Note: the PDK is modified. The flow below ran on IHP SG13G2 with a modified .lib file, in which the cells' delays, pin capacitances and power were randomly rescaled. The results are therefore not those of the original IHP SG13G2. The other PDK files (.lef, .gds, wire RC) are unchanged.

[src/rtl/alu_pkg.sv]
`default_nettype none
// +----------------------------------------------------------------------------
// | alu_pkg : shared widths and op codes for the 16-bit ALU and its arbiter
// | Revision: 1.0
// +----------------------------------------------------------------------------
package alu_pkg;

  localparam int DATA_W = 16;
  localparam int OP_W   = 4;

  localparam logic [3:0] ALU_ADD   = 4'b0000;
  localparam logic [3:0] ALU_SUB   = 4'b0001;
  localparam logic [3:0] ALU_AND   = 4'b0010;
  localparam logic [3:0] ALU_OR    = 4'b0011;
  localparam logic [3:0] ALU_NOT   = 4'b0100;
  localparam logic [3:0] ALU_SRA   = 4'b0101;
  localparam logic [3:0] ALU_SLL   = 4'b0110;
  localparam logic [3:0] ALU_SLT   = 4'b0111;
  localparam logic [3:0] ALU_ZERO  = 4'b1000;
  localparam logic [3:0] ALU_PASSA = 4'b1001;
  localparam logic [3:0] ALU_LNOT  = 4'b1010;
  localparam logic [3:0] ALU_NEQ   = 4'b1011;
  localparam logic [3:0] ALU_PASSB = 4'b1100;

  localparam logic [3:0] OP_MAX = ALU_PASSB;

endpackage
`default_nettype wire

[src/rtl/alu_share_arbiter_rr_arb2.sv]
`default_nettype none
// +----------------------------------------------------------------------------
// | rr_arb2 : two-input round-robin grant, pointer moves only on accept
// | Config : ALU_ARB_FIXED_PRIO_EN selects fixed priority (input 0 wins)
// | Revision: 1.0
// +----------------------------------------------------------------------------
module rr_arb2 (
  input  logic clk,
  input  logic rst,
  input  logic valid0,
  input  logic valid1,
  input  logic accept,
  input  logic accept_id,
  output logic grant0,
  output logic grant1
);

`ifdef ALU_ARB_FIXED_PRIO_EN
  logic unused_inputs;
  assign unused_inputs = &{1'b0, clk, rst, accept, accept_id};

  assign grant0 = valid0;
  assign grant1 = valid1 & ~valid0;
`else
  logic rr_ptr;

  assign grant0 = valid0 & (~valid1 | ~rr_ptr);
  assign grant1 = valid1 & (~valid0 |  rr_ptr);

  // The winner just served drops to lowest priority for the next contention.
  always_ff @(posedge clk) begin
    if (rst) begin
      rr_ptr <= 1'b0;
    end else if (accept) begin
      rr_ptr <= ~accept_id;
    end
  end
`endif

endmodule
`default_nettype wire

[src/rtl/alu_share_arbiter.sv]
`default_nettype none
// +----------------------------------------------------------------------------
// | alu_share_arbiter : shares one combinational ALU between EX and branch unit
// | Config : ALU_ARB_FIXED_PRIO_EN (fixed priority instead of round-robin)
// | Revision: 1.0
// +----------------------------------------------------------------------------
module alu_share_arbiter
  import alu_pkg::*;
#(
  parameter int               DATA_W = 16,
  parameter int               OP_W   = 4,
  parameter logic [OP_W-1:0]  OP_MAX = 4'b1100
) (
  input  logic              CLK,
  input  logic              RST,
  input  logic              req0_valid,
  output logic              req0_ready,
  input  logic [DATA_W-1:0] req0_first,
  input  logic [DATA_W-1:0] req0_second,
  input  logic [OP_W-1:0]   req0_op,
  input  logic              req1_valid,
  output logic              req1_ready,
  input  logic [DATA_W-1:0] req1_first,
  input  logic [DATA_W-1:0] req1_second,
  input  logic [OP_W-1:0]   req1_op,
  output logic [DATA_W-1:0] alu_first,
  output logic [DATA_W-1:0] alu_second,
  output logic [OP_W-1:0]   alu_op,
  input  logic [DATA_W-1:0] alu_result,
  input  logic              alu_zero,
  output logic              resp_valid,
  input  logic              resp_ready,
  output logic              resp_id,
  output logic [DATA_W-1:0] resp_result,
  output logic              resp_zero,
  output logic              resp_err
);

  localparam logic [0:0] ST_EMPTY = 1'b0;
  localparam logic [0:0] ST_FULL  = 1'b1;

  logic [0:0] r_state;
  logic       w_grant0;
  logic       w_grant1;
  logic       w_out_free;
  logic       w_accept;
  logic       w_illegal;

  rr_arb2 u_arb (
    .clk       (CLK),
    .rst       (RST),
    .valid0    (req0_valid),
    .valid1    (req1_valid),
    .accept    (w_accept),
    .accept_id (w_grant1),
    .grant0    (w_grant0),
    .grant1    (w_grant1)
  );

  assign resp_valid = (r_state == ST_FULL);
  assign w_out_free = ~resp_valid | resp_ready;
  assign req0_ready = w_grant0 & w_out_free;
  assign req1_ready = w_grant1 & w_out_free;
  assign w_accept   = req0_ready | req1_ready;

  always_comb begin
    alu_first  = '0;
    alu_second = '0;
    alu_op     = OP_W'(ALU_ZERO);
    if (w_grant0) begin
      alu_first  = req0_first;
      alu_second = req0_second;
      alu_op     = req0_op;
    end else if (w_grant1) begin
      alu_first  = req1_first;
      alu_second = req1_second;
      alu_op     = req1_op;
    end
  end

  assign w_illegal = (alu_op > OP_MAX);

  // Illegal ops are still consumed so the requester never stalls on them.
  always_ff @(posedge CLK) begin
    if (RST) begin
      r_state     <= ST_EMPTY;
      resp_id     <= 1'b0;
      resp_result <= '0;
      resp_zero   <= 1'b0;
      resp_err    <= 1'b0;
    end else if (w_accept) begin
      r_state     <= ST_FULL;
      resp_id     <= w_grant1;
      resp_result <= w_illegal ? '0 : alu_result;
      resp_zero   <= w_illegal | alu_zero;
      resp_err    <= w_illegal;
    end else if (resp_ready) begin
      r_state     <= ST_EMPTY;
    end
  end

endmodule
`default_nettype wire

[config.mk]
export PLATFORM = ihp-sg13g2
export DESIGN_NAME = alu_share_arbiter
export DESIGN_NICKNAME = d
export VERILOG_FILES = /design/src/rtl/alu_pkg.sv /design/src/rtl/alu_share_arbiter_rr_arb2.sv /design/src/rtl/alu_share_arbiter.sv
export SDC_FILE = /design/constraint.sdc
export NUM_CORES = 1
export LEC_CHECK = 0
export ABC_AREA = 1
export ABC_CLOCK_PERIOD_IN_PS = 2820
export BUFFER_PORTS_ARGS = -buffer_cell sg13g2_buf_2
export CAP_MARGIN = 20
export CELL_PAD_IN_SITES_DETAIL_PLACEMENT = 1
export CELL_PAD_IN_SITES_GLOBAL_PLACEMENT = 2
export CORE_ASPECT_RATIO = 1.4
export CORE_MARGIN = 22
export CORE_UTILIZATION = 22
export DETAILED_ROUTE_END_ITERATION = 6
export GPL_TIMING_DRIVEN = 1
export HOLD_SLACK_MARGIN = 0.05
export LIB_FILES = /design/modified/sg13g2_stdcell_typ_1p20V_25C.lib
export PLACE_DENSITY = 0.92
export SYNTH_ARGS = -nofsm -noshare
export SYNTH_HDL_FRONTEND = slang
export SYNTH_SLANG_ARGS = --single-unit
[constraint.sdc]
create_clock -name CLK -period 2.82 [get_ports CLK]
set_input_delay 0.564 -clock CLK [delete_from_list [all_inputs] [get_ports CLK]]
set_output_delay 0.564 -clock CLK [all_outputs]
set_load 0.05 [all_outputs]
[ihp-sg13g2_excerpts/config.mk]
# Excerpt of ihp-sg13g2/config.mk
# A value set with ?= is a default, which the design's own settings replace.
export DONT_USE_CELLS += \
sg13g2_lgcp_1 \
sg13g2_sighold \
sg13g2_slgcp_1 \
sg13g2_dfrbp_2
export IO_PLACER_V ?= Metal2
export IO_PLACER_H ?= Metal3
export MIN_ROUTING_LAYER    ?= Metal2
export MAX_ROUTING_LAYER    ?= Metal5
[ihp-sg13g2_excerpts/tech.lef]
# Excerpt of ihp-sg13g2/lef/sg13g2_tech.lef
LAYER Metal2
  TYPE ROUTING ;
  DIRECTION VERTICAL ;
  PITCH 0.48 ;
  WIDTH 0.20 ;
END Metal2
LAYER Metal3
  TYPE ROUTING ;
  DIRECTION HORIZONTAL ;
  PITCH 0.42 ;
  WIDTH 0.20 ;
END Metal3
LAYER Metal4
  TYPE ROUTING ;
  DIRECTION VERTICAL ;
  PITCH 0.48 ;
  WIDTH 0.20 ;
END Metal4
LAYER Metal5
  TYPE ROUTING ;
  DIRECTION HORIZONTAL ;
  PITCH 0.42 ;
  WIDTH 0.20 ;
END Metal5
# Excerpt of ihp-sg13g2/lef/sg13g2_stdcell.lef
SITE CoreSite
  CLASS CORE ;
  SIZE 0.48 BY 3.78 ;
END CoreSite
[ihp-sg13g2_excerpts/setRC.tcl]
# Excerpt of ihp-sg13g2/setRC.tcl
# kohm/um and pF/um, for estimates until the routed wires are extracted.
set_layer_rc -layer Metal2 -resistance 2.53519E-03 -capacitance 1.69121E-04
set_layer_rc -layer Metal3 -resistance 1.54329E-03 -capacitance 1.82832E-04
set_layer_rc -layer Metal4 -resistance 6.31424E-04 -capacitance 1.66454E-04
set_layer_rc -layer Metal5 -resistance 6.84051E-04 -capacitance 8.57431E-05
set_wire_rc -signal -resistance 2.07259E-03 -capacitance 1.73072E-04
set_wire_rc -clock -resistance 2.48603E-03 -capacitance 1.44812E-04
[ihp-sg13g2_excerpts/modified/cells.lib]
/* modified .lib (not the original values) */
/* An excerpt, not the whole library; the values are the modified ones that the flow read. It holds,
   for a selection of cell families, the type with the most total area after synthesis of the first
   run. Some cells of the worst setup path after synthesis of the first run are included. Delay
   tables are given for some arcs of that path, cut to the rows and columns near its slews and
   loads. Further tables are examples, with their first few index points only. Everything else is
   left out. */
/* /design/modified/sg13g2_stdcell_typ_1p20V_25C.lib (modified) */
library (sg13g2_stdcell_typ_1p20V_25C) {
  delay_model : table_lookup;
  capacitive_load_unit (1,pf);
  leakage_power_unit : "1pW";
  time_unit : "1ns";
  voltage_unit : "1V";
  nom_voltage : 1.2;
  power_lut_template (POWER_7x7ds1) {
    variable_1 : input_transition_time;
    variable_2 : total_output_net_capacitance;
  }
  lu_table_template (TIMING_DELAY_7x7ds1) {
    variable_1 : input_net_transition;
    variable_2 : total_output_net_capacitance;
  }
  power_lut_template (passive_POWER_7x1ds1) {
    variable_1 : input_transition_time;
  }
  cell (sg13g2_buf_1) {
    area : 7.2576;
    pin (X) {
      direction : "output";
      function : "A";
      timing () {
        related_pin : "A";
        timing_sense : positive_unate;
        timing_type : combinational;
        cell_fall (TIMING_DELAY_7x7ds1) {
          index_1 ("0.0186, 0.0966");
          index_2 ("0.001, 0.0234, 0.039");
          values ( \
            "0.0574411, 0.117601, 0.155624", \
            "0.0931746, 0.154928, 0.193023" \
          );
        }
      }
    }
    pin (A) {
      direction : "input";
      capacitance : 0.00181071;
      rise_capacitance : 0.00183418;
      fall_capacitance : 0.00178724;
    }
  }
  cell (sg13g2_buf_8) {
    area : 23.5872;
    cell_leakage_power : 609.567;
    pin (X) {
      direction : "output";
      function : "A";
    }
    pin (A) {
      direction : "input";
      capacitance : 0.00685262;
      rise_capacitance : 0.00696708;
      fall_capacitance : 0.00673818;
    }
  }
  cell (sg13g2_dfrbpq_1) {
    area : 48.9888;
    cell_leakage_power : 347.151;
    pin (Q) {
      direction : "output";
      function : "IQ";
      timing () {
        related_pin : "CLK";
        timing_sense : non_unate;
        timing_type : rising_edge;
        cell_rise (TIMING_DELAY_7x7ds1) {
          index_1 ("0.0186, 0.0966");
          index_2 ("0.001, 0.0234");
          values ( \
            "0.173506, 0.245927", \
            "0.21521, 0.288269" \
          );
        }
      }
    }
    pin (CLK) {
      direction : "input";
      capacitance : 0.0025758;
      rise_capacitance : 0.0027615;
      fall_capacitance : 0.00235916;
      internal_power () {
        rise_power (passive_POWER_7x1ds1) {
          index_1 ("0.0186, 0.0966");
          values ( \
            "0.013919, 0.0134322" \
          );
        }
      }
    }
    pin (D) {
      direction : "input";
      capacitance : 0.00132025;
      rise_capacitance : 0.00131086;
      fall_capacitance : 0.00132964;
    }
    pin (RESET_B) {
      direction : "input";
      capacitance : 0.00473059;
      rise_capacitance : 0.00473983;
      fall_capacitance : 0.00472289;
    }
    ff (IQ,IQN) {
      clear : "RESET_B'";
      clocked_on : "CLK";
      next_state : "D";
    }
  }
  cell (sg13g2_inv_1) {
    area : 5.4432;
    cell_leakage_power : 67.4134;
    pin (Y) {
      direction : "output";
      function : "!(A)";
      timing () {
        related_pin : "A";
        timing_sense : negative_unate;
        timing_type : combinational;
        cell_rise (TIMING_DELAY_7x7ds1) {
          index_1 ("0.0186, 0.0966, 0.174");
          index_2 ("0.001, 0.0234");
          values ( \
            "0.0250889, 0.103574", \
            "0.0485967, 0.155402", \
            "0.0603403, 0.196457" \
          );
        }
      }
    }
    pin (A) {
      direction : "input";
      capacitance : 0.00260938;
      rise_capacitance : 0.00265647;
      fall_capacitance : 0.0025623;
    }
  }
  cell (sg13g2_nand2_1) {
    area : 7.2576;
    cell_leakage_power : 55.247;
    pin (Y) {
      direction : "output";
      function : "!(A*B)";
      internal_power () {
        related_pin : "B";
        rise_power (POWER_7x7ds1) {
          index_1 ("0.0186, 0.0966");
          index_2 ("0.001, 0.0234, 0.039");
          values ( \
            "0.00245523, 0.00264093, 0.00260987", \
            "0.00226322, 0.00246959, 0.00247613" \
          );
        }
      }
    }
    pin (A) {
      direction : "input";
      capacitance : 0.00274163;
      rise_capacitance : 0.00278126;
      fall_capacitance : 0.00270201;
    }
    pin (B) {
      direction : "input";
      capacitance : 0.00282921;
      rise_capacitance : 0.00294123;
      fall_capacitance : 0.00271719;
    }
  }
  cell (sg13g2_nand2_2) {
    area : 10.8864;
    pin (Y) {
      direction : "output";
      function : "!(A*B)";
      timing () {
        related_pin : "A";
        timing_sense : negative_unate;
        timing_type : combinational;
        cell_fall (TIMING_DELAY_7x7ds1) {
          index_1 ("0.0186, 0.0966");
          index_2 ("0.001, 0.0468");
          values ( \
            "0.027759, 0.128487", \
            "0.0486642, 0.169885" \
          );
        }
      }
      timing () {
        related_pin : "B";
        timing_sense : negative_unate;
        timing_type : combinational;
        cell_rise (TIMING_DELAY_7x7ds1) {
          index_1 ("0.0186, 0.0966, 0.174");
          index_2 ("0.001, 0.0468, 0.078");
          values ( \
            "0.0246127, 0.0903247, 0.133784", \
            "0.0487727, 0.133504, 0.17829", \
            "0.0611994, 0.168046, 0.21761" \
          );
        }
      }
    }
    pin (A) {
      direction : "input";
      capacitance : 0.00531204;
      rise_capacitance : 0.00540001;
      fall_capacitance : 0.00522408;
    }
    pin (B) {
      direction : "input";
      capacitance : 0.00542747;
      rise_capacitance : 0.00565469;
      fall_capacitance : 0.00520025;
    }
  }
  cell (sg13g2_nor2b_1) {
    area : 9.072;
    cell_leakage_power : 192.782;
    pin (Y) {
      direction : "output";
      function : "!(A+!B_N)";
      timing () {
        related_pin : "A";
        timing_sense : negative_unate;
        timing_type : combinational;
        cell_rise (TIMING_DELAY_7x7ds1) {
          index_1 ("0.0186, 0.0966, 0.174");
          index_2 ("0.001, 0.0234, 0.039");
          values ( \
            "0.0395606, 0.188259, 0.289247", \
            "0.0652446, 0.227763, 0.32888", \
            "0.0790903, 0.265218, 0.36793" \
          );
        }
      }
    }
    pin (A) {
      direction : "input";
      capacitance : 0.00283578;
      rise_capacitance : 0.00290746;
      fall_capacitance : 0.00276409;
    }
    pin (B_N) {
      direction : "input";
      capacitance : 0.00219795;
      rise_capacitance : 0.00222725;
      fall_capacitance : 0.00216867;
    }
  }
  cell (sg13g2_o21ai_1) {
    area : 9.072;
    cell_leakage_power : 103.845;
    pin (Y) {
      direction : "output";
      function : "!((A1+A2)*B1)";
      timing () {
        related_pin : "A2";
        timing_sense : negative_unate;
        timing_type : combinational;
        cell_rise (TIMING_DELAY_7x7ds1) {
          index_1 ("0.0186, 0.0966");
          index_2 ("0.039, 0.0648");
          values ( \
            "0.492079, 0.761684", \
            "0.546768, 0.816553" \
          );
        }
      }
      internal_power () {
        related_pin : "B1";
        rise_power (POWER_7x7ds1) {
          index_1 ("0.0186, 0.0966, 0.174");
          index_2 ("0.001, 0.0234");
          values ( \
            "0.0024166, 0.00314943", \
            "0.00219775, 0.00281263", \
            "0.00240933, 0.00260621" \
          );
        }
      }
    }
    pin (A1) {
      direction : "input";
      capacitance : 0.00242752;
      rise_capacitance : 0.00249421;
      fall_capacitance : 0.00236082;
    }
    pin (A2) {
      direction : "input";
      capacitance : 0.00240523;
      rise_capacitance : 0.00253983;
      fall_capacitance : 0.00227064;
    }
    pin (B1) {
      direction : "input";
      capacitance : 0.00231093;
      rise_capacitance : 0.00237573;
      fall_capacitance : 0.00224614;
    }
  }
  cell (sg13g2_tiehi) {
    area : 7.2576;
    cell_leakage_power : 77.2279;
    pin (L_HI) {
      direction : "output";
      function : "1";
    }
  }
}
The following results are with the modified .lib, not the original.
== Yosys cells after proc, flatten, opt, wreduce, memory -nomap -nowiden ==
Cells that the tools add are included.
Word-level totals
  output and inout port bits: 58
  input bits: 94
  register bits after elaboration: 21
Operators by class
  reductions and logical operators: 1
  order comparisons: 1
  mux-type cells: 9
  bitwise operators: 14
Operator list (count)
  $mux W16: 5
  $mux W4: 2
  $not A1 Y1: 5
  $or A1 B1 Y1: 5
  $and A1 B1 Y1: 4
  $gt A4 B4 Y1 const B: 1
  $mux W1: 2
  $reduce_bool A2 Y1: 1

== Depth between registers and ports, before layout ==
Gate-level depths: netlist of the first run.
  depth after elaboration: 7
  mapped depth: 12
  gate-level depth less buffers: 11

== Hierarchy ==
Synthesis of the first run repeated with hierarchy kept, for this count alone.
Second synthesis, totals
  cell total of the unflattened synthesis: 261
  area, all modules: 2950.2 um^2
Modules (own cells, without submodules)
  alu_share_arbiter: sequential area each 979.8 um^2, instances 1, area an instance 2799.6 um^2, cells each 249
  rr_arb2: sequential area each 49.0 um^2, instances 1, area an instance 150.6 um^2, cells each 12

== Worst setup path before layout of the first run ==
Ideal clock, no wire load.
  path kind: input to output
  start: input req1_valid
  end: output alu_first[0]
  stages on the path: 4
  path slack: 0.775 ns
  required time: 2.256 ns
  data arrival time: 1.481 ns
  path through: nand2_2 -> nand2_2 -> buf_1 -> o21ai_1
On the way
  longest elaborated chain between the ends: 4
  elaborated cells between the ends (all ways): 6
Ends and longest elaborated chain
  from (decl): line alu_share_arbiter.sv:21  | input logic req1_valid,
  $not A1 Y1: line alu_share_arbiter_rr_arb2.sv:27  | assign grant0 = valid0 & (~valid1 | ~rr_ptr);
  $or A1 B1 Y1: line alu_share_arbiter_rr_arb2.sv:27
  $and A1 B1 Y1: line alu_share_arbiter_rr_arb2.sv:27
  $mux W16 *: line alu_share_arbiter.sv:70  | if (w_grant0) begin
  to (decl): line alu_share_arbiter.sv:26  | output logic [DATA_W-1:0] alu_first,
Every way passes the cells marked *; elsewhere a longest branch is shown, timed or not.

== Final worst setup path of the first run ==
  start: input req0_valid
  end: output alu_second[2]
On the way
  longest elaborated chain between the ends: 5
  elaborated cells between the ends (all ways): 6
Ends and longest elaborated chain
  from (decl): line alu_share_arbiter.sv:16  | input logic req0_valid,
  $not A1 Y1: line alu_share_arbiter_rr_arb2.sv:28  | assign grant1 = valid1 & (~valid0 | rr_ptr);
  $or A1 B1 Y1: line alu_share_arbiter_rr_arb2.sv:28
  $and A1 B1 Y1: line alu_share_arbiter_rr_arb2.sv:28
  $mux W16: line alu_share_arbiter.sv:74  | end else if (w_grant1) begin
  $mux W16 *: line alu_share_arbiter.sv:70
  to (decl): line alu_share_arbiter.sv:27  | output logic [DATA_W-1:0] alu_second,
Marks and branches as above.

== The excerpt's cells in the synthesized netlist of the first run ==
Cells by type
  dfrbpq_1: count 21, total area 1028.8 um^2
  nand2_1: count 86, total area 624.2 um^2
  o21ai_1: count 37, total area 335.7 um^2
  inv_1: count 59, total area 321.1 um^2
  buf_8: count 4, total area 94.3 um^2
  nand2_2: count 8, total area 87.1 um^2
  buf_1: count 8, total area 58.1 um^2
  nor2b_1: count 3, total area 27.2 um^2
  tiehi: count 1, total area 7.3 um^2
  types not in the excerpt (6): count 30, total area 275.8 um^2
  total: count 257, total area 2859.5 um^2

== Worst setup path after synthesis of the first run, arc by arc ==
Ideal clock, no wire load.
Start of the path
  path kind: input to output
  input arrival: 0.5640 ns
Arc by arc
  nand2_2: arc B to Y, edges fall to rise, slew at the input 0.0000 ns, fanout 5, output load 0.0165 pF, cell delay 0.0395 ns
  nand2_2: arc A to Y, edges rise to fall, slew at the input 0.0463 ns, fanout 7, output load 0.0204 pF, cell delay 0.0810 ns
  buf_1: arc A to X, edges fall to fall, slew at the input 0.0752 ns, fanout 10, output load 0.0227 pF, cell delay 0.1428 ns
  o21ai_1: arc A2 to Y, edges fall to rise, slew at the input 0.0853 ns, fanout 1, output load 0.0500 pF, cell delay 0.6538 ns
At the end point
  data arrival time: 1.4811 ns
  required time: 2.2560 ns
  path slack: 0.7749 ns

The following results are with the modified .lib, not the original.
==> key figures, run 1 <==
GRT
  • Highest-utilization routing layer at the global route stage: Metal2
  • Grt Metal2 use: 0.159
  • Metal4 demand-to-capacity share in global routing: 0
  • Global-route wire length before repair: between 15000 and 20000 µm
  • Routing usage on Metal3: 0.0928
  • Pin count of the biggest net entering global routing: 9
  • Total global-route track usage: 0.0609
  • Total overflow reported by the global router: 0
  • Initial antenna violation count: 0
  • Number of global-route vias before repair: ~2200

Clock network
  • Source-to-sink clock delay at the later pin of the worst-skew pair: 0.20 ns
  • Maximum root-to-sink buffer count: 2
  • TritonCTS clock tree: built
  • CTS-repair resized insts: 0
  • Number of CTS-inserted buffers: 5
  • Number of levels in the clock H-tree: 2
  • Clock root buffer: sg13g2_buf_4
  • Hold buffers post-CTS: 0
  • Total clock sinks: 21
  • Clk pin slew, worst setup/hold paths: 0.05 ns
  • Number of buffers added for setup after CTS: 0

STA
  • Largest clock skew in the final design: 0.00115 ns
  • Least-Margin Pin Slew: 0.167 ns
  • Hold Worst Slack: 0.383 ns
  • Number of max-slew violations in the final report: 0
  • RSZ-0062 raised after global routing: false
  • Max Clock Freq: roughly 440 MHz
  • Final number of setup-violating endpoints: 0
  • Final hold viol count: 0
  • Worst slew margin relative to its limit: 0.934
  • Minimum period implied by the final worst setup slack: 2.25 ns
  • Max-fanout violation count: 0
  • Fin Setup TNS: 0 ns
  • Post-route fraction of the period consumed by the critical path: 0.797

Detailed routing
  • Detailed-route wire length: 11200 µm
  • Antenna-violating nets left: 0
  • Via count of the routed design: 2033
  • Via count normalized by instance count: about 4.6
  • Wire length per cell after detailed routing: between 20 and 30 µm
  • First-pass DRT Iterations: 4
  • Remaining DRCs: 0
  • Initial DRC count: 44

Power and ir drop
  • Maximum vdd drop: 3.10 mV
  • Combinational group share of total power: 0.321
  • Internal power: ~0.7 mW
  • Lkg Pwr: just over 600 nW
  • Power spent charging and discharging nets: ~0.3 mW
  • Sequential cell fraction of total power: 0.549
  • Proportion of power drawn by the clock network: 0.130
  • Switching Share: 0.292
  • Pwr Density: 226 nW/µm²

Hold path
  • Hold crit path type: reg -> reg

Finish
  • Fraction of final layout cells with drive strength greater than 1: 0.379
  • Total of fill cells in the finished design: 1048
  • Ant diodes: 0
  • Net count, final: 534
  • Area growth from synthesis to layout: 55.1%

Floorplanning
  • Tap cell instance count: 0
  • Die outline area: approximately 25000 µm²
  • Chip Width: 140 µm
  • Initial Util: 0.225
  • Boundary pin count: about 150
  • Total core area: 12700 µm²
  • Height of the die: 179 µm
  • Std-Cell Rows: 35

Worst setup path
  • Required time at the endpoint of the critical path: roughly 2.3 ns
  • Kind of capture point of the worst setup path: output pin
  • Peak fanout along the critical path: 8
  • Startpoint-to-endpoint class of the critical path: in -> out
  • Worst EP arrival: 1.68 ns
  • Worst setup SP type: primary input

Yosys
  • Post-synth cell types: 15
  • Yosys reg bits: 21
  • Number of warning messages in the yosys log: 1
  • Avg Cell Area, Syn: 11.1 µm²
  • Register area share after synthesis: 0.360
  • Post-Synthesis Cell Area: 2860 µm²
  • Number of instances in the synthesized netlist: 257

Placement
  • Post-DP HPWL: 10200 µm
  • Weighted congestion reported at the end of routability-driven placement: a little under 0.6
  • Buffers on Ports: roughly 150

Run
  • Maximum capacitance violations: 0

Status
  • Outcome: finished, final reports clean
worst paths after layout:
check        slack (ns)                           end  depth (start not counted)                    startpoint
max                0.57                 alu_second[2]                          8                    req0_valid
min                0.38  resp_result[11]$_SDFFE_PP0P_                          4  resp_result[11]$_SDFFE_PP0P_
max reg2reg        1.08   resp_result[2]$_SDFFE_PP0P_                         12     u_arb.rr_ptr$_SDFFE_PP0P_
min reg2reg        0.38  resp_result[11]$_SDFFE_PP0P_                          4  resp_result[11]$_SDFFE_PP0P_
area by class of cell:
| cell class | count | area [µm²] | area share |
|---|---|---|---|
| clock buffers | 5 | 72.6 | 0.0164 |
| clock inverters | 3 | 16.3 | 0.00368 |
| inverters | 60 | 332 | 0.0749 |
| multi-input cells | 163 | 1340 | 0.302 |
| flip-flops and latches | 21 | 1030 | 0.232 |
| tie cells | 21 | 152 | 0.0344 |
| repair buffers | 168 | 1490 | 0.337 |
state kept, by name, summed over array words and instances (netlist names):
name          flops
resp_result      16
resp_err          1
resp_id           1
resp_valid        1
resp_zero         1
u_arb.rr_ptr      1
per-stage QoR:
stage | setup slack (ns) | power (mW) | area, µm² | cells | util
4_1_cts | 0.552 | 1.02 | 4430 | 441 | 0.349
6_report | 0.572 | 1.00 | 4430 | 441 | 0.349
5_1_grt | 0.418 | 1.05 | 4430 | 441 | 0.349
2_1_floorplan | 0.775 | 0.773 | 3000 | 277 | -
3_5_place_dp | 0.554 | 0.884 | 4350 | 433 | 0.342
3_3_place_gp | 0.637 | 0.877 | 4350 | 433 | 0.342
per-layer routing:
| layer | routed length [µm] | up-vias |
|---|---|---|
| Metal1 | - | 1128 |
| Metal2 | 6110 | 891 |
| Metal4 | 115 | 0 |
| Metal5 | 0 | - |
| Metal3 | 5030 | 14 |
power groups by stage:
| stage | registers [mW] | logic [mW] | clock network, mW |
|---|---|---|---|
| floorplan | 0.594 | 0.179 | 0 |
| global placement | 0.558 | 0.319 | 0 |
| detailed placement | 0.558 | 0.325 | 0 |
| CTS | 0.551 | 0.326 | 0.138 |
| global route | 0.552 | 0.349 | 0.150 |
| finish | 0.551 | 0.322 | 0.131 |
worst max-delay path, stage by stage:
cell            delay (ns)
sg13g2_buf_2          0.10
sg13g2_nand2_2        0.06
sg13g2_nor2b_2        0.18
sg13g2_buf_1          0.20
sg13g2_buf_1          0.20
sg13g2_nand2_1        0.07
sg13g2_o21ai_1        0.08
sg13g2_buf_2          0.22
Yosys cell counts:
master,instances,area (µm²)
sg13g2_buf_1,8,58.1
sg13g2_buf_8,4,94.3
sg13g2_dfrbpq_1,21,1030
sg13g2_inv_1,59,321
sg13g2_inv_4,1,10.9
sg13g2_nand2_1,86,624
sg13g2_nand2_2,8,87.1
sg13g2_nand2b_1,2,18.1
sg13g2_nand3_1,23,209
sg13g2_nor2_1,2,14.5
sg13g2_nor2_2,1,10.9
sg13g2_nor2b_1,3,27.2
sg13g2_nor2b_2,1,12.7
sg13g2_o21ai_1,37,336
sg13g2_tiehi,1,7.26
cell usage in the layout, fill, tap and decap left out:
master	n
sg13g2_nor2b_1	3
sg13g2_nor2b_2	1
sg13g2_nor2_1	2
sg13g2_buf_1	17
sg13g2_nor2_2	1
sg13g2_nand2b_1	2
sg13g2_o21ai_1	37
sg13g2_buf_4	5
sg13g2_dfrbpq_1	21
sg13g2_inv_1	62
sg13g2_nand3_1	23
sg13g2_buf_2	151
sg13g2_tiehi	21
sg13g2_nand2_2	8
sg13g2_nand2_1	86
sg13g2_inv_4	1
cell families (layout without fill, tap and decap cells):
group | count (synthesis) | after routing | synth area share
other | 1 | 21 | 0.00254
DFF | 21 | 21 | 0.360
and+or+nand+nor | 126 | 126 | 0.351
buffers and inverters | 72 | 236 | 0.169
AOI/OAI and AO/OA | 37 | 37 | 0.117
(Power assumes the default switching activity.)
==> run 2, diff against run 1 <==
- ABC_CLOCK_PERIOD_IN_PS: 2820 -> 2300
- CORE_UTILIZATION: 22 -> 20
- PLACE_DENSITY: 0.92 -> 0.85
- clock period: 2.82 -> 2.3 ns (I/O delays scaled with it)
The following results are with the modified .lib, not the original.
==> key figures, run 2 (synthesis gave the netlist of run 1 again) <==
Status
  • Outcome: finished, final reports clean (unchanged)

Power and ir drop
  • Pwr Density: 293 nW/µm² (was 226 nW/µm²)
  • Lkg Pwr: 729 nW (was 616 nW)
  • Maximum vdd drop: 2.61 mV (was 3.10 mV)

STA
  • Number of max-slew violations in the final report: 0 (unchanged)
  • Final number of setup-violating endpoints: 0 (unchanged)
  • Largest clock skew in the final design: 0.00175 ns (was 0.00115 ns)
  • Minimum period implied by the final worst setup slack: 1.98 ns
  • RSZ-0062 raised after global routing: false (unchanged)
  • Final hold viol count: 0 (unchanged)
  • Least-Margin Pin Slew: 0.181 ns (was 0.167 ns)
  • Worst slew margin relative to its limit: 0.928 (was 0.934)
  • Post-route fraction of the period consumed by the critical path: 0.863
  • Final Worst Setup Slack: 0.316 ns (was 0.572 ns)
  • Fin Setup TNS: 0 ns (unchanged)
  • Max Clock Freq: 504 MHz
  • Max-fanout violation count: 0 (unchanged)
  • Hold Worst Slack: 0.376 ns (was 0.383 ns)

Clock network
  • TritonCTS clock tree: built (unchanged)
  • Number of buffers added for setup after CTS: 0 (unchanged)
  • Maximum root-to-sink buffer count: 2 (unchanged)
  • Number of CTS-inserted buffers: 5 (unchanged)
  • Number of levels in the clock H-tree: 2 (unchanged)
  • Hold buffers post-CTS: 0 (unchanged)
  • Total clock sinks: 21 (unchanged)
  • Clock root buffer: sg13g2_buf_8 (was sg13g2_buf_4)
  • Source-to-sink clock delay at the later pin of the worst-skew pair: 0.15 ns (was 0.20 ns)
  • CTS-repair resized insts: 0 (unchanged)
  • Clk pin slew, worst setup/hold paths: 0.03 ns (was 0.05 ns)

Worst setup path
  • Most frequent CP cell: sg13g2_buf_2
  • Critical-path top delay cell: sg13g2_buf_2 (unchanged)
  • Worst path cell trace: buf_2 > nand2_2 > nor2b_2 > buf_2 > buf_1 > nand2_1 > o21ai_1 > buf_2 (was buf_2 > nand2_2 > nor2b_2 > buf_1 > buf_1 > nand2_1 > o21ai_1 > buf_2)
  • Worst setup SP type: primary input (unchanged)
  • Peak fanout along the critical path: 8 (unchanged)
  • Required time at the endpoint of the critical path: 1.84 ns (was 2.26 ns)
  • Startpoint-to-endpoint class of the critical path: in -> out (unchanged)
  • Worst EP arrival: 1.52 ns (was 1.68 ns)
  • Kind of capture point of the worst setup path: output pin (unchanged)
  • Max stage delay on crit path: 0.21 ns (was 0.22 ns)

GRT
  • Initial antenna violation count: 0 (unchanged)
  • Total overflow reported by the global router: 0 (unchanged)
  • Global-route wire length before repair: 16200 µm (was 16300 µm)
  • Total global-route track usage: 0.0568 (was 0.0609)
  • Pin count of the biggest net entering global routing: 9 (unchanged)
  • Number of global-route vias before repair: 2091 (was 2180)

Detailed routing
  • Detailed-route wire length: 11400 µm (was 11200 µm)
  • Antenna-violating nets left: 0 (unchanged)
  • Wire length per cell after detailed routing: 25.8 µm (was 25.5 µm)
  • Via count normalized by instance count: 4.55 (was 4.61)
  • Remaining DRCs: 0 (unchanged)
  • Initial DRC count: 62 (was 44)
  • Via count of the routed design: 2013 (was 2033)
  • First-pass DRT Iterations: 4 (unchanged)

Placement
  • Post-DP HPWL: 10300 µm (was 10200 µm)
  • Weighted congestion reported at the end of routability-driven placement: 0.621 (was 0.590)
  • Place WS: 0.289 ns (was 0.554 ns)
  • Buffers on Ports: 151 (unchanged)

Finish
  • Most flop-heavy register: resp_result (unchanged)
  • Commonest cells after routing, fill and taps aside: 153 x sg13g2_buf_2, 86 x sg13g2_nand2_1, 62 x sg13g2_inv_1, 37 x sg13g2_o21ai_1, 23 x sg13g2_nand3_1 (was 151 x sg13g2_buf_2, 86 x sg13g2_nand2_1, 62 x sg13g2_inv_1, 37 x sg13g2_o21ai_1, 23 x sg13g2_nand3_1)
  • Fraction of final layout cells with drive strength greater than 1: 0.382 (was 0.379)
  • Total of fill cells in the finished design: 1159 (was 1048)
  • Ant diodes: 0 (unchanged)
  • Area growth from synthesis to layout: 57.0% (was 55.1%)
  • Net count, final: 535 (was 534)
  • Area of combinational cells with multiple inputs: 1340 µm² (unchanged)
  • Sequential cell area in the final layout: 1030 µm² (unchanged)
  • Most common library cell in the layout ignoring fill and taps: sg13g2_buf_2 (unchanged)
  • Number of flip-flops under the largest register name: 16 (unchanged)
  • Core utilization of the finished layout: 0.319 (was 0.349)

Floorplanning
  • Total core area: 14100 µm² (was 12700 µm²)
  • Tap cell instance count: 0 (unchanged)
  • Initial Util: 0.203 (was 0.225)
  • Chip Width: 145 µm (was 140 µm)
  • Die outline area: 26900 µm² (was 25100 µm²)
  • Std-Cell Rows: 37 (was 35)
  • Height of the die: 185 µm (was 179 µm)
  • Boundary pin count: 152 (unchanged)

Run
  • Maximum capacitance violations: 0 (unchanged)

Hold path
  • Hold crit path type: reg -> reg (unchanged)
## run 2: power breakdown
part / internal (mW) / switching, mW
clock: 0.146 / 0.0919
combinational: 0.130 / 0.267
sequential: 0.669 / 0.00893
total: 0.946 / 0.367
## run 2: final timing paths
path | cells past startpoint | start | slack, ns | to
worst max register to register | 11 | u_arb.rr_ptr$_SDFFE_PP0P_ | 0.83 | resp_result[4]$_SDFFE_PP0P_
worst min-delay path | 4 | resp_result[10]$_SDFFE_PP0P_ | 0.38 | resp_result[10]$_SDFFE_PP0P_
worst max-delay path | 8 | req0_valid | 0.32 | alu_first[5]
worst min register to register | 4 | resp_result[10]$_SDFFE_PP0P_ | 0.38 | resp_result[10]$_SDFFE_PP0P_
## run 2: worst max-delay path, delay by kind of cell
family                 cells  cell delay (ns)
buffers and inverters      4             0.64
AND/OR/NAND/NOR            3             0.33
AO/OA/AOI/OAI              1             0.08
## run 2: per-stage QoR
stage	std cells	power [mW]	cell area, µm²
after global placement	434	1.08	4360
after detailed placement	434	1.09	4360
final	442	1.31	4490
after global routing	442	1.37	4490
after CTS	442	1.33	4490
after floorplan	277	0.948	3000
## run 2: final cells by class
type                            count  area share
Clock inverter                      3     0.00364
Tie cell                           21      0.0339
Clock buffer                        5      0.0263
Timing Repair Buffer              169       0.335
Inverter                           60      0.0739
Sequential cell                    21       0.229
Multi-Input combinational cell    163       0.298
## run 2: routing by layer
layer / wire (µm) / share of wire / global-route usage
Metal2: 6190 / 0.54 / 0.148
Metal4: 136 / 0.012 / 0
Metal5: 0 / 0 / 0
Metal3: 5090 / 0.45 / 0.0876
==> run 3, diff against run 2 <==
- ABC_CLOCK_PERIOD_IN_PS: 2300 -> 2500
- CORE_UTILIZATION: 20 -> 22
- PLACE_DENSITY: 0.85 -> 0.92
- SKIP_CTS_REPAIR_TIMING: default -> 1
- clock period: 2.3 -> 2.5 ns (I/O delays scaled with it)
The following results are with the modified .lib, not the original.
==> key figures, run 3 (synthesis gave the netlist of run 1 again) <==
STA
  • Final number of setup-violating endpoints: 0 (unchanged)
  • Max-fanout violation count: 0 (unchanged)
  • Worst slew margin relative to its limit: 0.922 (was 0.928)
  • Final hold viol count: 0 (unchanged)
  • Minimum period implied by the final worst setup slack: around 2.2 ns
  • Post-route fraction of the period consumed by the critical path: 0.862
  • Least-Margin Pin Slew: 0.196 ns (was 0.181 ns)
  • Largest clock skew in the final design: 0.00215 ns (was 0.00175 ns)
  • Number of max-slew violations in the final report: 0 (unchanged)
  • Fin Setup TNS: 0 ns (unchanged)
  • Max Clock Freq: about 460 MHz
  • RSZ-0062 raised after global routing: false (unchanged)

GRT
  • Pin count of the biggest net entering global routing: 9 (unchanged)
  • Total overflow reported by the global router: 0 (unchanged)
  • Total global-route track usage: 0.0606 (was 0.0568)
  • Number of global-route vias before repair: 2129 (was 2091)
  • Initial antenna violation count: 0 (unchanged)
  • Global-route wire length before repair: 16200 µm (about the same)

Clock network
  • Maximum root-to-sink buffer count: 2 (unchanged)
  • Source-to-sink clock delay at the later pin of the worst-skew pair: 0.21 ns (was 0.15 ns)
  • Total clock sinks: 21 (unchanged)
  • Number of levels in the clock H-tree: 2 (unchanged)
  • Clock root buffer: sg13g2_buf_4 (was sg13g2_buf_8)
  • Number of CTS-inserted buffers: 5 (unchanged)
  • TritonCTS clock tree: built (unchanged)
  • Clk pin slew, worst setup/hold paths: 0.05 ns (was 0.03 ns)

Worst setup path
  • Worst path cell trace: buf_2 > nand2_2 > nor2b_2 > buf_1 > buf_1 > nand2_1 > o21ai_1 > buf_2 (was buf_2 > nand2_2 > nor2b_2 > buf_2 > buf_1 > nand2_1 > o21ai_1 > buf_2)
  • Worst Reg2Reg Path Length in Cells: 13 (was 11)
  • Peak fanout along the critical path: 8 (unchanged)
  • Worst setup SP type: primary input (unchanged)
  • Critical-path top delay cell: sg13g2_nor2b_2 (was sg13g2_buf_2)
  • Startpoint-to-endpoint class of the critical path: in -> out (unchanged)
  • Max stage delay on crit path: 0.23 ns (was 0.21 ns)
  • Worst EP arrival: 1.65 ns (was 1.52 ns)
  • Required time at the endpoint of the critical path: 2.00 ns (was 1.84 ns)
  • Kind of capture point of the worst setup path: output pin (unchanged)

Floorplanning
  • Std-Cell Rows: 35 (was 37)
  • Total core area: 12700 µm² (was 14100 µm²)
  • Chip Width: 140 µm (was 145 µm)
  • Initial Util: 0.225 (was 0.203)
  • Height of the die: 179 µm (was 185 µm)
  • Tap cell instance count: 0 (unchanged)
  • Die outline area: 25100 µm² (was 26900 µm²)
  • Boundary pin count: 152 (unchanged)

Finish
  • Number of flip-flops under the largest register name: 16 (unchanged)
  • Area of all placed cells without fillers: 4440 µm² (was 4490 µm²)
  • Net count, final: 535 (unchanged)
  • Most common library cell in the layout ignoring fill and taps: sg13g2_buf_2 (unchanged)
  • Sequential cell area in the final layout: 1030 µm² (unchanged)
  • Total of fill cells in the finished design: 1067 (was 1159)
  • Area growth from synthesis to layout: 55.3% (was 57.0%)
  • Most flop-heavy register: resp_result (unchanged)
  • Ant diodes: 0 (unchanged)
  • Area of combinational cells with multiple inputs: 1340 µm² (unchanged)
  • Final standard cell count with taps included and fillers excluded: 442 (unchanged)
  • Core utilization of the finished layout: 0.350 (was 0.319)
  • Fraction of final layout cells with drive strength greater than 1: 0.378 (was 0.382)
  • Commonest cells after routing, fill and taps aside: 151 x sg13g2_buf_2, 86 x sg13g2_nand2_1, 62 x sg13g2_inv_1, 37 x sg13g2_o21ai_1, 23 x sg13g2_nand3_1 (was 153 x sg13g2_buf_2, 86 x sg13g2_nand2_1, 62 x sg13g2_inv_1, 37 x sg13g2_o21ai_1, 23 x sg13g2_nand3_1)

Status
  • Outcome: finished, final reports clean (unchanged)

Detailed routing
  • Top routing layer used: Metal4 (unchanged)
  • Detailed-routed wire length on Metal4: 116 µm (was 136 µm)
  • Wire length per cell after detailed routing: 25.9 µm (was 25.8 µm)
  • Routed Metal3 length: 4830 µm (was 5090 µm)
  • Initial DRC count: 70 (was 62)
  • Via count normalized by instance count: 4.58 (was 4.55)
  • Routed length on Metal2: 6490 µm (was 6190 µm)
  • Via count of the routed design: 2025 (was 2013)
  • Detailed-route wire length: 11400 µm (about the same)
  • First-pass DRT Iterations: 4 (unchanged)
  • Antenna-violating nets left: 0 (unchanged)
  • Remaining DRCs: 0 (unchanged)

Run
  • Maximum capacitance violations: 0 (unchanged)

Power and ir drop
  • Maximum vdd drop: 2.71 mV (was 2.61 mV)
  • Pwr Density: 256 nW/µm² (was 293 nW/µm²)
  • Lkg Pwr: 612 nW (was 729 nW)

Placement
  • Weighted congestion reported at the end of routability-driven placement: 0.586 (was 0.621)
  • Placed Area: 4350 µm² (was 4360 µm²)
  • Post-DP HPWL: 10300 µm (about the same)
  • Buffers on Ports: 151 (unchanged)
  • Placed Cells: 434 (unchanged)

Hold path
  • Worst hold path cell count: 4 (unchanged)
  • Hold crit path type: reg -> reg (unchanged)
## run 3: path summary, 6_finish.rpt
check | from | end | slack (ns)
worst max-delay path | req0_valid | alu_first[2] | 0.35
worst min-delay path | resp_result[10]$_SDFFE_PP0P_ | resp_result[10]$_SDFFE_PP0P_ | 0.38
worst max register to register | u_arb.rr_ptr$_SDFFE_PP0P_ | resp_result[8]$_SDFFE_PP0P_ | 1.09
worst min register to register | resp_result[10]$_SDFFE_PP0P_ | resp_result[10]$_SDFFE_PP0P_ | 0.38
## run 3: metal layers
metal | GRT usage | vias to the layer above
Metal1 | - | 1131
Metal2 | 0.164 | 861
Metal3 | 0.0885 | 33
Metal4 | 0 | 0
Metal5 | 0 | -
## run 3: report_power, final
group | switching [mW] | internal (mW) | total [mW]
sequential | 0.00795 | 0.613 | 0.621
clock | 0.0795 | 0.0691 | 0.149
combinational | 0.246 | 0.119 | 0.366
total | 0.333 | 0.802 | 1.14
## run 3: worst max-delay path: cells and delay by family
kind | cells | cell delay, ns
and+or+nand+nor | 3 | 0.37
AOI/OAI and AO/OA | 1 | 0.08
buffers and inverters | 4 | 0.69
## run 3: final cells by class
| class | instances | share of cell area |
|---|---|---|
| Clock buffer | 5 | 0.0163 |
| Clock inverter | 3 | 0.00368 |
| Inverter | 60 | 0.0748 |
| Multi-Input combinational cell | 163 | 0.301 |
| Sequential cell | 21 | 0.232 |
| Tie cell | 21 | 0.0343 |
| Timing Repair Buffer | 169 | 0.338 |
## run 3: stage by stage
step | power, mW | setup slack (ns) | hold slack [ns]
after detailed placement | 0.998 | 0.337 | 0.369
final | 1.14 | 0.346 | 0.381
after global placement | 0.991 | 0.448 | 0.363
after global routing | 1.19 | 0.191 | 0.415
after CTS | 1.15 | 0.326 | 0.387
after floorplan | 0.872 | 0.583 | 0.445
